File: config.mk
export PLATFORM = ihp-sg13g2
export DESIGN_NAME = uart_tx_fifo
export DESIGN_NICKNAME = d
export VERILOG_FILES = /design/src/rtl/uart_tx_fifo.sv
export SDC_FILE = /design/constraint.sdc
export NUM_CORES = 1
export LEC_CHECK = 0
export ABC_AREA = 1
export BUFFER_PORTS_ARGS = -buffer_cell sg13g2_buf_2
export CORE_MARGIN = 20
export CORE_UTILIZATION = 55
export CTS_BUF_LIST = sg13g2_buf_16
export DETAILED_ROUTE_END_ITERATION = 10
export GPL_TIMING_DRIVEN = 0
export PLACE_DENSITY = 0.76
export SYNTH_ARGS = -nofsm -noshare
export SYNTH_HDL_FRONTEND = slang
export SYNTH_SLANG_ARGS = --single-unit
File: constraint.sdc
create_clock -name clk -period 2.02 [get_ports clk]
set_input_delay 0.303 -clock clk [delete_from_list [all_inputs] [get_ports clk]]
set_output_delay 0.303 -clock clk [all_outputs]
set_load 0.1 [all_outputs]
File: src/rtl/uart_tx_fifo.sv
// UART transmitter with a small transmit FIFO in front of it.
// Words pushed on start_sending are queued and sent as
// start / data (LSB first) / optional parity / stop frames.
// Queued words go out back to back, with no idle cycle between frames.
module uart_tx_fifo #(
   parameter int CLKs_per_bit = 100,
   parameter int DATA_BITS    = 8,
   parameter int PARITY       = 0,   // 0 none, 1 odd, 2 even
   parameter int STOP_BITS    = 1,
   parameter int FIFO_DEPTH   = 4
) (
   input  logic                          clk,
   input  logic                          rst,
   input  logic                          start_sending,
   input  logic [DATA_BITS-1:0]          data_in,
   output logic                          data_out,
   output logic                          busy,
   output logic                          full,
   output logic [$clog2(FIFO_DEPTH):0]   level,
   output logic                          done
);

   localparam int AW = $clog2(FIFO_DEPTH);
   localparam int LW = AW + 1;
   localparam int CW = $clog2(CLKs_per_bit);

   typedef enum logic [2:0] {S_IDLE, S_START, S_DATA, S_PAR, S_STOP} state_t;

   state_t               r_state, w_state_nx;
   logic [DATA_BITS-1:0] r_mem [FIFO_DEPTH];
   logic [AW-1:0]        r_wptr, r_rptr;
   logic [LW-1:0]        r_level;
   logic [CW-1:0]        r_cnt, w_cnt_nx;
   logic [3:0]           r_bit, w_bit_nx;
   logic [DATA_BITS-1:0] r_shift, w_shift_nx;
   logic                 r_par;
   logic                 r_txd, w_txd_nx;
   logic                 w_push, w_pop, w_tick, w_done, w_full, w_par_head;
   logic [DATA_BITS-1:0] w_head;

   // Full comes from the registered occupancy, so a pop in the same
   // cycle never makes room for a push into a full FIFO.
   assign w_full     = (r_level == LW'(FIFO_DEPTH));
   assign w_push     = start_sending & ~w_full;
   assign w_tick     = (r_cnt == CW'(CLKs_per_bit - 1));
   assign w_head     = r_mem[r_rptr];
   assign w_par_head = (PARITY == 1) ? ~(^w_head) : (^w_head);

   assign data_out = r_txd;
   assign busy     = (r_state != S_IDLE) || (r_level != '0);
   assign full     = w_full;
   assign level    = r_level;
   assign done     = w_done;

   // Next-state, next line value and pop decision for the frame sequencer.
   always_comb begin
      w_state_nx = r_state;
      w_pop      = 1'b0;
      w_done     = 1'b0;
      w_txd_nx   = r_txd;
      w_bit_nx   = r_bit;
      w_shift_nx = r_shift;
      w_cnt_nx   = w_tick ? '0 : r_cnt + 1'b1;
      case (r_state)
         S_IDLE: begin
            w_cnt_nx = '0;
            w_txd_nx = 1'b1;
            if (r_level != '0) begin
               w_pop      = 1'b1;
               w_state_nx = S_START;
               w_txd_nx   = 1'b0;
               w_shift_nx = w_head;
            end
         end
         S_START: begin
            if (w_tick) begin
               w_state_nx = S_DATA;
               w_txd_nx   = r_shift[0];
               w_bit_nx   = '0;
            end
         end
         S_DATA: begin
            if (w_tick) begin
               if (r_bit == 4'(DATA_BITS - 1)) begin
                  w_bit_nx = '0;
                  if (PARITY != 0) begin
                     w_state_nx = S_PAR;
                     w_txd_nx   = r_par;
                  end else begin
                     w_state_nx = S_STOP;
                     w_txd_nx   = 1'b1;
                  end
               end else begin
                  w_bit_nx   = r_bit + 4'd1;
                  w_shift_nx = r_shift >> 1;
                  w_txd_nx   = r_shift[1];
               end
            end
         end
         S_PAR: begin
            if (w_tick) begin
               w_state_nx = S_STOP;
               w_txd_nx   = 1'b1;
               w_bit_nx   = '0;
            end
         end
         S_STOP: begin
            w_txd_nx = 1'b1;
            if (w_tick) begin
               if (r_bit == 4'(STOP_BITS - 1)) begin
                  // Last cycle of the final stop bit: flag it and either
                  // chain straight into the next queued frame or go idle.
                  w_done = 1'b1;
                  if (r_level != '0) begin
                     w_pop      = 1'b1;
                     w_state_nx = S_START;
                     w_txd_nx   = 1'b0;
                     w_shift_nx = w_head;
                  end else begin
                     w_state_nx = S_IDLE;
                  end
               end else begin
                  w_bit_nx = r_bit + 4'd1;
               end
            end
         end
         default: w_state_nx = S_IDLE;
      endcase
   end

   // Sequencer, FIFO pointers/occupancy and registered serial line.
   always_ff @(posedge clk) begin
      if (rst) begin
         r_state <= S_IDLE;
         r_wptr  <= '0;
         r_rptr  <= '0;
         r_level <= '0;
         r_cnt   <= '0;
         r_bit   <= '0;
         r_shift <= '0;
         r_par   <= 1'b0;
         r_txd   <= 1'b1;
      end else begin
         r_state <= w_state_nx;
         r_cnt   <= w_cnt_nx;
         r_bit   <= w_bit_nx;
         r_shift <= w_shift_nx;
         r_txd   <= w_txd_nx;
         if (w_pop) begin
            r_par  <= w_par_head;
            r_rptr <= r_rptr + 1'b1;
         end
         if (w_push) r_wptr <= r_wptr + 1'b1;
         case ({w_push, w_pop})
            2'b10:   r_level <= r_level + 1'b1;
            2'b01:   r_level <= r_level - 1'b1;
            default: r_level <= r_level;
         endcase
      end
   end

   // FIFO storage; contents need no reset because occupancy gates reads.
   always_ff @(posedge clk) begin
      if (!rst && w_push) r_mem[r_wptr] <= data_in;
   end

endmodule

==> results.py, run 1 <==
metrics = {
    "status": {
        "status": "finished, violations left",
        "violations": "fanout limit",
    },
    "clock_tree": {
        "path_clk_slew_ps": 20,
        "cts_inserted_buffers": 17,
        "cts_sinks": 64,
        "ctsHoldBuffers": 0,
        "postCtsSetupBuffers": 0,
        "htreeDepth": 4,
        "clk_latency_ps": 210,
        "ctsLongestPathBuffers": 2,
        "cts_tree": "built",
        "cts_root_buffer": "buf_16",
        "post_cts_resize_count": 0,
    },
    "route": {
        "drt-wirelength-per-cell_um": 20.0,
        "metal2Wirelength_um": 5030,
        "drt-initial-drc-count": 165,
        "via_per_inst": 5.56,
        "ant_nets": 0,
        "wl_metal4_um": 473,
        "route.detailed.drc": 0,
        "drt-pass1-iter-count": 4,
        "vias": 2754,
        "wirelength_um": 9890,
        "wl_metal3_um": 4380,
    },
    "sta": {
        "report.final.slew_viol_count": 0,
        "rsz0062_at_grt": "false",
        "maxSlewHeadroom": 0.898,
        "tns_ps": 0,
        "setup_viol": 0,
        "layout_setup_ws_ps": 527,
        "fin_worst_skew_ps": 3.58,
        "drv_fanout": 1,
        "whs_ps": 288,
        "hold_viol_final": 0,
        "fmax_mhz": 670,
        "fin_crit_sh": 0.739,
        "post-route-min-period_ps": 1490,
        "tightestPinTransition_ps": 255,
    },
    "placed_design": {
        "dp_hpwl_um": 7330,
        "dpl_worst_slack_ps": 543,
        "dp_cells": 478,
        "io_buffers": 17,
        "placed_area_sq_um": 6580,
        "routabilityCongestion": 0.470,
    },
    "power": {
        "leakage_nw": 225,
        "vdd_ir_drop_max_v": 0.00494,
        "powerDensity_nw_per_um2": 741,
        "total_power_mw": 5.45,
    },
    "final_layout": {
        "drive_gt1_frac": 0.147,
        "area_growth_pct": 25.0,
        "nFillCells": 454,
        "fin_cells": 495,
        "final_cell_mix": "dfrbpq_1 (64), tiehi (64), o21ai_1 (63)",
        "fin_area_sq_um": 7350,
        "area.sequential_sq_um": 3140,
        "multi_input_area_sq_um": 2340,
        "antenna_cells": 0,
        "final_nets": 508,
        "fin_util": 0.725,
    },
    "global_route": {
        "grt_pass1_wl_um": 16000,
        "grt_usage": 0.0713,
        "grt-ovfl-total": 0,
        "grt_antenna_before_repair": 0,
        "grt_pass1_vias": 2792,
        "grt_max_degree": 17,
    },
    "synth": {
        "synthFlopType": "dfrbpq_1",
        "avgSynthCellArea_sq_um": 15.2,
        "yosys.area.top_type_share": 0.533,
        "syn_area_sq_um": 5880,
        "synth_cell_types": 27,
        "yosysWarnings": 1,
        "ys_seq_area_frac": 0.533,
        "synth_area_leaders": "dfrbpq_1 (53%), o21ai_1 (9.7%), nand2_1 (7.2%)",
        "synth-seq-cells": 64,
        "syn_inst": 386,
        "yosysTopAreaCell": "dfrbpq_1",
    },
    "critical_path": {
        "path_class": "flip-flop to flip-flop",
        "worstPathMaxFanout": 8,
        "arrival_ps": 1580,
        "critPathRequiredTime_ps": 2100,
        "crit_path_end_kind": "flip-flop",
        "cp-start-kind": "flip-flop",
    },
    "die": {
        "initial_core_util": 0.580,
        "die_h_um": 143,
        "n_tap_cell": 0,
        "ios": 18,
        "rows": 26,
        "die_w_um": 143,
        "die-area_sq_um": 20600,
        "core_sq_um": 10100,
    },
    "run": {
        "maxCapViolations": 0,
    },
    "min_path": {
        "hold_class": "flip-flop to flip-flop",
    },
}
[area by class of cell]
class | instances | share of cell area
flip-flops and latches | 64 | 0.427
multi-input cells | 264 | 0.318
tie cells | 64 | 0.0632
inverters | 41 | 0.0323
plain buffers | 16 | 0.0220
clock buffers | 17 | 0.105
repair buffers | 29 | 0.0328
[path summary, 6_finish.rpt]
path	from	endpoint	slack, ps	depth (start not counted)
worst min register to register	r_cnt[0]$_SDFF_PP0_	r_cnt[0]$_SDFF_PP0_	290	1
worst min-delay path	r_cnt[0]$_SDFF_PP0_	r_cnt[0]$_SDFF_PP0_	290	1
worst max register to register	flip-flop	r_shift[1]$_SDFFE_PP0P_	530	10
worst max-delay path	flip-flop	r_shift[1]$_SDFFE_PP0P_	530	10
[Yosys cell counts, types with 5 or more instances]
cell type and count:
nor2_1 40, nor2b_1 17, dfrbpq_1 64, buf_4 5, inv_1 37, nor3_2 8, nand2_1 58, o21ai_1 63
a21oi_1 25, buf_1 6, nand3_1 16, buf_2 5, nand2_2 9, nor3_1 10, nand2b_1 5
[routing by layer]
metal | vias to the layer above | global-route usage | share of wire
Metal1 | 1469 | - | -
Metal2 | 1207 | 0.177 | 0.51
Metal3 | 78 | 0.112 | 0.44
Metal4 | 0 | 0.00414 | 0.048
Metal5 | - | 0 | 0
[state kept, by name (all words and copies together), names as in the netlist, named ones only]
| signal | flops |
|---|---|
| r_mem | 32 |
| r_shift | 8 |
| r_cnt | 7 |
| r_bit | 4 |
| level | 3 |
| r_state | 3 |
| r_rptr | 2 |
| r_wptr | 2 |
| data_out | 1 |
[where the power goes]
part	switching [mW]	internal (mW)	total, mW
Clock	0.435	1.21	1.65
Sequential	0.138	2.28	2.42
Combinational	0.889	0.494	1.38
[worst max-delay path, stage by stage, from the launching register on]
cell and delay (ps):
dfrbpq_1 160, buf_2 80, buf_1 190, inv_2 110, buf_1 120, buf_1 180, o21ai_1 150, o21ai_1 110
a21oi_1 90, nor2b_1 130, nor3_2 50
[cells by family after synthesis]
| kind of cell | after synthesis | share of synthesized area |
|---|---|---|
| simple gates | 171 | 0.250 |
| compound gates | 92 | 0.145 |
| flops | 64 | 0.533 |
| buf+inv | 57 | 0.0679 |
| xor+xnor | 1 | 0.00247 |
| other cells | 1 | 0.00123 |
Power figures use the tool's default switching activity.
==> run 2: changes to the inputs <==
--- a/config.mk
+++ b/config.mk
@@ -5,7 +5,7 @@
 export SDC_FILE = /design/constraint.sdc
 export NUM_CORES = 1
 export LEC_CHECK = 0
-export ABC_AREA = 1
+export ABC_AREA = 0
 export BUFFER_PORTS_ARGS = -buffer_cell sg13g2_buf_2
 export CORE_MARGIN = 20
 export CORE_UTILIZATION = 55
==> constraint.sdc (replaced) <==
create_clock -name clk -period 1.5 [get_ports clk]
set_input_delay 0.225 -clock clk [delete_from_list [all_inputs] [get_ports clk]]
set_output_delay 0.225 -clock clk [all_outputs]
set_load 0.1 [all_outputs]
==> run 2 against run 1 <==
The run still ends with fanout limit unresolved. Setup slack lost 470 ps. Final cell count decreased by 20%. Utilization increased by 1.6 points. Maximum frequency up 3.7%. Critical path depth fell by 2. Synthesized cell count shrank 30%. Sequential share of layout area barely moved. Die area shrank 2.1%. Clock power is 39% higher. Critical path type unchanged. Critical endpoint is now level[1]$_SDFFE_PP0P_. Largest power group unchanged.
==> results.py, run 2 <==
metrics = {
    "synth": {
        "ys_top_cells_by_count": "dfrbpq_1 (64), mux2_1 (41), nor2_1 (33)",
        "synth_area_leaders": "dfrbpq_1 (55%), mux2_1 (13%), mux4_1 (5.3%)",
        "synth_cell_types": 31,
        "syn_inst": 270,
        "yosysMostFrequentCell": "dfrbpq_1",
        "avgSynthCellArea_sq_um": 21.1,
        "synthFlopType": "dfrbpq_1",
        "yosysTopAreaCell": "dfrbpq_1",
        "yosysWarnings": 1,
        "ys_seq_area_frac": 0.549,
        "yosys.area.top_type_share": 0.549,
        "synth-seq-cells": 64,
        "syn_area_sq_um": 5710,
    },
    "critical_path": {
        "crit_path_end_kind": "flip-flop",
        "worstPathMaxFanout": 7,
        "critPathRequiredTime_ps": 1590,
        "r2r_cells": 8,
        "arrival_ps": 1530,
        "ff2ff_setup_slack_ps": 60,
        "path_class": "flip-flop to flip-flop",
        "endpoint": "level[1]$_SDFFE_PP0P_",
        "rr_startpoint": "r_cnt[0]$_SDFF_PP0_",
        "r2r-end": "level[1]$_SDFFE_PP0P_",
        "cp-startpoint": "r_cnt[0]$_SDFF_PP0_",
        "cp-start-kind": "flip-flop",
    },
    "route": {
        "drt-pass1-iter-count": 4,
        "wl_metal3_um": 3510,
        "via_per_inst": 5.50,
        "drt-initial-drc-count": 93,
        "wl_metal4_um": 127,
        "metal2Wirelength_um": 5020,
        "wirelength_um": 8660,
        "vias": 2183,
        "route.detailed.drc": 0,
        "drt-wirelength-per-cell_um": 21.8,
        "ant_nets": 0,
    },
    "global_route": {
        "grt_pass1_vias": 2344,
        "grt_pass1_wl_um": 14000,
        "grt-ovfl-total": 0,
        "grt_antenna_before_repair": 0,
        "grt_max_degree": 17,
        "grt_usage": 0.0630,
    },
    "sta": {
        "fin_crit_sh": 0.960,
        "maxSlewHeadroom": 0.821,
        "tightestPinTransition_ps": 449,
        "post-route-min-period_ps": 1440,
        "fmax_mhz": 694,
        "report.final.slew_viol_count": 0,
        "setup_viol": 0,
        "fin_worst_skew_ps": 5.11,
        "hold_viol_final": 0,
        "drv_fanout": 1,
    },
    "clock_tree": {
        "cts_tree": "built",
        "cts_sinks": 64,
        "path_clk_slew_ps": 20,
        "ctsLongestPathBuffers": 2,
        "cts_inserted_buffers": 17,
        "htreeDepth": 4,
        "cts_root_buffer": "buf_16",
        "clk_latency_ps": 210,
    },
    "min_path": {
        "hold_start": "data_in[1]",
        "hold_class": "input pin to flip-flop",
    },
    "status": {
        "status": "finished, violations left",
        "violations": "fanout limit",
    },
    "final_layout": {
        "antenna_cells": 0,
        "drive_gt1_frac": 0.151,
        "regMostFlops": "r_mem",
        "largest_register_ffs": 32,
        "final_cell_mix": "tiehi (64), dfrbpq_1 (60), mux2_1 (41)",
        "top_regs": "r_mem (32), r_shift (8), r_cnt (7)",
        "fin_cells": 397,
        "mostFrequentLayoutCell": "tiehi",
        "final_nets": 396,
        "area_growth_pct": 29.1,
    },
    "power": {
        "total_power_mw": 6.72,
        "leakage_nw": 220,
        "powerDensity_nw_per_um2": 912,
        "vdd_ir_drop_max_v": 0.00849,
    },
    "die": {
        "die-area_sq_um": 20100,
        "core_sq_um": 9950,
        "ios": 18,
        "die_w_um": 142,
        "die_h_um": 142,
        "initial_core_util": 0.573,
        "rows": 26,
        "n_tap_cell": 0,
    },
    "placed_design": {
        "routabilityCongestion": 0.469,
        "dp_cells": 357,
        "dp_hpwl_um": 5940,
        "io_buffers": 17,
    },
    "run": {
        "maxCapViolations": 0,
    },
}
run 2: final cells by class:
type                            instances  area (sq um)
Buffer                                 12           109
Clock buffer                           17           771
Clock inverter                         14          76.2
Fill cell                             393          2590
Inverter                                7          38.1
Multi-Input combinational cell        186          2430
Sequential cell                        64          3140
Tie cell                               64           464
Timing Repair Buffer                   33           336
run 2: what timing repair did:
item                                    4_1_cts  5_1_grt
hold buffers                                  0        0
endpoints found under the setup margin       33        9
pin swaps                                     5        4
gates resized for setup                       3        6
setup buffers                                 5        4
run 2: how the worst min path moves through the flow:
stage | endpoint | slack, ps | depth (start not counted)
finish | r_mem[0][1]$_DFFE_PP_ | 230 | 2
floorplan | r_cnt[0]$_SDFF_PP0_ | 250 | 1
global route | r_mem[0][1]$_DFFE_PP_ | 220 | 2
global placement | r_cnt[0]$_SDFF_PP0_ | 270 | 1
detailed placement | r_cnt[0]$_SDFF_PP0_ | 280 | 1
CTS | r_mem[0][2]$_DFFE_PP_ | 210 | 2
run 2: routing by layer:
layer | vias to the layer above | global-route usage | share of wire
Metal2 | 966 | 0.165 | 0.58
Metal3 | 30 | 0.0955 | 0.41
Metal4 | 0 | 0 | 0.015
Metal1 | 1187 | - | -
Metal5 | - | 0 | 0
run 2: kinds of logic after synthesis:
family,count (synthesis),synth area share
AND/OR/NAND/NOR,100,0.165
XOR/XNOR,12,0.0305
multiplexers,50,0.187
AO/OA/AOI/OAI,24,0.0407
buffers and inverters,19,0.0258
other,1,0.00127
flip-flops,64,0.549
run 2: power breakdown:
part | internal, mW | switching (mW)
clock | 1.66 | 0.630
sequential | 2.92 | 0.165
combinational | 0.679 | 0.665
run 2: through the flow:
| step | area [sq um] | hold slack, ps | utilization | setup TNS, ps | setup slack [ps] |
|---|---|---|---|---|---|
| floorplan | 6170 | 253 | - | 0 | 67.3 |
| global placement | 6330 | 266 | 0.636 | -147 | -50.3 |
| detailed placement | 6380 | 276 | 0.641 | -2130 | -226 |
| CTS | 7320 | 213 | 0.735 | 0 | 5.17 |
| global route | 7370 | 218 | 0.740 | -55.0 | -51.9 |
| finish | 7370 | 229 | 0.740 | 0 | 59.4 |
run 2: worst max-delay path, stage by stage, from the launching register on:
cell,delay [ps]
dfrbpq_2,190
and2_1,90
buf_4,100
nand4_1,110
buf_4,120
o21ai_1,220
nand2b_2,160
mux2_1,180
mux2_1,150
==> run 3: changes to the inputs <==
--- a/config.mk
+++ b/config.mk
@@ -7,6 +7,7 @@
 export LEC_CHECK = 0
 export ABC_AREA = 0
 export BUFFER_PORTS_ARGS = -buffer_cell sg13g2_buf_2
+export CORE_ASPECT_RATIO = 1.75
 export CORE_MARGIN = 20
 export CORE_UTILIZATION = 55
 export CTS_BUF_LIST = sg13g2_buf_16
==> run 3 against run 2 <==
Final cell count increased by 1.5%. Wire length increased by 5.9%. Combinational power increased by 3%. Total power increased by 0.60%. The flow still finishes with violations (fanout limit). Largest power group unchanged. Register-to-register slack about the same. Sequential share of layout area decreased by 0.33 points. Clock skew increased by 2.9 ps.
==> results.py, run 3 (same netlist as run 2, synthesis figures left out) <==
metrics = {
    "status": {
        "status": "finished, violations left",
        "violations": "fanout limit",
    },
    "sta": {
        "post-route-min-period_ps": 1440,
        "fin_worst_skew_ps": 8.01,
        "fin_crit_sh": 0.962,
        "rsz0062_at_grt": "true",
        "setup_viol": 0,
        "fmax_mhz": 693,
        "layout_setup_ws_ps": 56.9,
        "tns_ps": 0,
        "drv_fanout": 1,
        "report.final.slew_viol_count": 0,
        "tightestPinTransition_ps": 427,
        "maxSlewHeadroom": 0.830,
        "hold_viol_final": 0,
    },
    "route": {
        "drt-initial-drc-count": 85,
        "wirelength_um": 9170,
        "drt-wirelength-per-cell_um": 22.7,
        "route.detailed.drc": 0,
        "via_per_inst": 5.40,
        "drt-pass1-iter-count": 4,
        "vias": 2178,
        "ant_nets": 0,
    },
    "run": {
        "maxCapViolations": 0,
    },
    "final_layout": {
        "antenna_cells": 0,
        "final_cell_mix": "tiehi (64), dfrbpq_1 (61), mux2_1 (41)",
        "drive_gt1_frac": 0.144,
        "largest_register_ffs": 32,
        "final_nets": 402,
        "fin_cells": 403,
        "nFillCells": 418,
        "area.sequential_sq_um": 3140,
        "area_growth_pct": 30.0,
        "regMostFlops": "r_mem",
        "top_regs": "r_mem (32), r_shift (8), r_cnt (7)",
        "multi_input_area_sq_um": 2430,
        "mostFrequentLayoutCell": "tiehi",
    },
    "critical_path": {
        "crit_chain": "and2_1 -> buf_8 -> nand4_1 -> buf_4 -> buf_1 -> o21ai_1 -> buf_1 -> nand4_1 -> xor2_1 -> nor2_1",
        "worst_path_largest_cell_delay_ps": 190,
        "arrival_ps": 1520,
        "critPathSlowestCell": "dfrbpq_2",
        "worstPathMaxFanout": 6,
        "cp-start-kind": "flip-flop",
        "path_class": "flip-flop to flip-flop",
        "crit_path_end_kind": "flip-flop",
        "critPathRequiredTime_ps": 1580,
    },
    "power": {
        "vdd_ir_drop_max_v": 0.00784,
        "powerDensity_nw_per_um2": 911,
        "leakage_nw": 207,
    },
    "die": {
        "core_sq_um": 9870,
        "initial_core_util": 0.578,
        "rows": 34,
        "n_tap_cell": 0,
        "ios": 18,
        "die-area_sq_um": 20400,
        "die_w_um": 117,
        "die_h_um": 175,
    },
    "global_route": {
        "grt_pass1_wl_um": 14700,
        "grt_usage": 0.0662,
        "grt-ovfl-total": 0,
        "grt_max_degree": 17,
        "grt_pass1_vias": 2226,
        "grt_antenna_before_repair": 0,
    },
    "clock_tree": {
        "path_clk_slew_ps": 20,
        "cts_inserted_buffers": 17,
        "ctsHoldBuffers": 0,
        "clk_latency_ps": 210,
        "cts_tree": "built",
        "htreeDepth": 4,
        "ctsLongestPathBuffers": 2,
        "cts_sinks": 64,
        "cts_root_buffer": "buf_16",
    },
    "placed_design": {
        "dpl_worst_slack_ps": -269,
        "dp_cells": 357,
        "routabilityCongestion": 0.473,
        "io_buffers": 17,
        "dp_hpwl_um": 6460,
    },
    "min_path": {
        "hold_class": "input pin to flip-flop",
    },
}
[run 3: final cells by class]
cell class                 count  area share
buffer                        12      0.0159
clock buffer                  17       0.104
clock inverter                14      0.0103
inverter                       7     0.00513
multi-input combinational    186       0.327
sequential                    64       0.423
tie                           64      0.0626
timing repair buffer          39      0.0518
[run 3: power breakdown]
group / switching, mW / internal [mW]
sequential: 0.172 / 2.92
combinational: 0.683 / 0.700
clock: 0.625 / 1.66
[run 3: path summary, 6_finish.rpt]
check	startpoint	end	slack [ps]	cells after the start
hold / removal	data_in[7]	r_mem[1][7]$_DFFE_PP_	230	2
hold reg to reg	r_cnt[0]$_SDFF_PP0_	r_cnt[0]$_SDFF_PP0_	280	1
setup / recovery	r_cnt[0]$_SDFF_PP0_	r_rptr[1]$_SDFFE_PP0P_	60	10
setup reg to reg	r_cnt[0]$_SDFF_PP0_	r_rptr[1]$_SDFFE_PP0P_	60	10
[run 3: critical path, delay by kind of cell (launching register included)]
| kind | cells | cell delay, ps |
|---|---|---|
| flip-flops | 1 | 190 |
| buffers and inverters | 4 | 400 |
| XOR/XNOR | 1 | 130 |
| AO/OA/AOI/OAI | 1 | 170 |
| AND/OR/NAND/NOR | 4 | 410 |
[run 3: repair_timing]
action | in CTS | in global routing
endpoints found under the setup margin | 30 | 10
setup buffers | 5 | 10
resized for setup | 4 | 5
pin swaps | 5 | 6
hold endpoints to repair | 0 | 0
[run 3: metal layers]
layer | global-route usage | up-vias | share of wire | routed length [um]
Metal5 | 0 | - | 0 | 0
Metal4 | 0.00161 | 0 | 0.037 | 336
Metal3 | 0.0773 | 47 | 0.32 | 2950
Metal2 | 0.203 | 925 | 0.64 | 5880
Metal1 | - | 1206 | - | -
[run 3: stage by stage]
step	hold WS (ps)	power [mW]	utilization	instance area, sq um
after global placement	268	4.35	0.641	6330
after global routing	205	7.02	0.752	7420
after detailed placement	272	4.41	0.646	6380
after floorplan	253	4.12	-	6170
final	232	6.76	0.752	7420
after CTS	209	6.73	0.742	7320
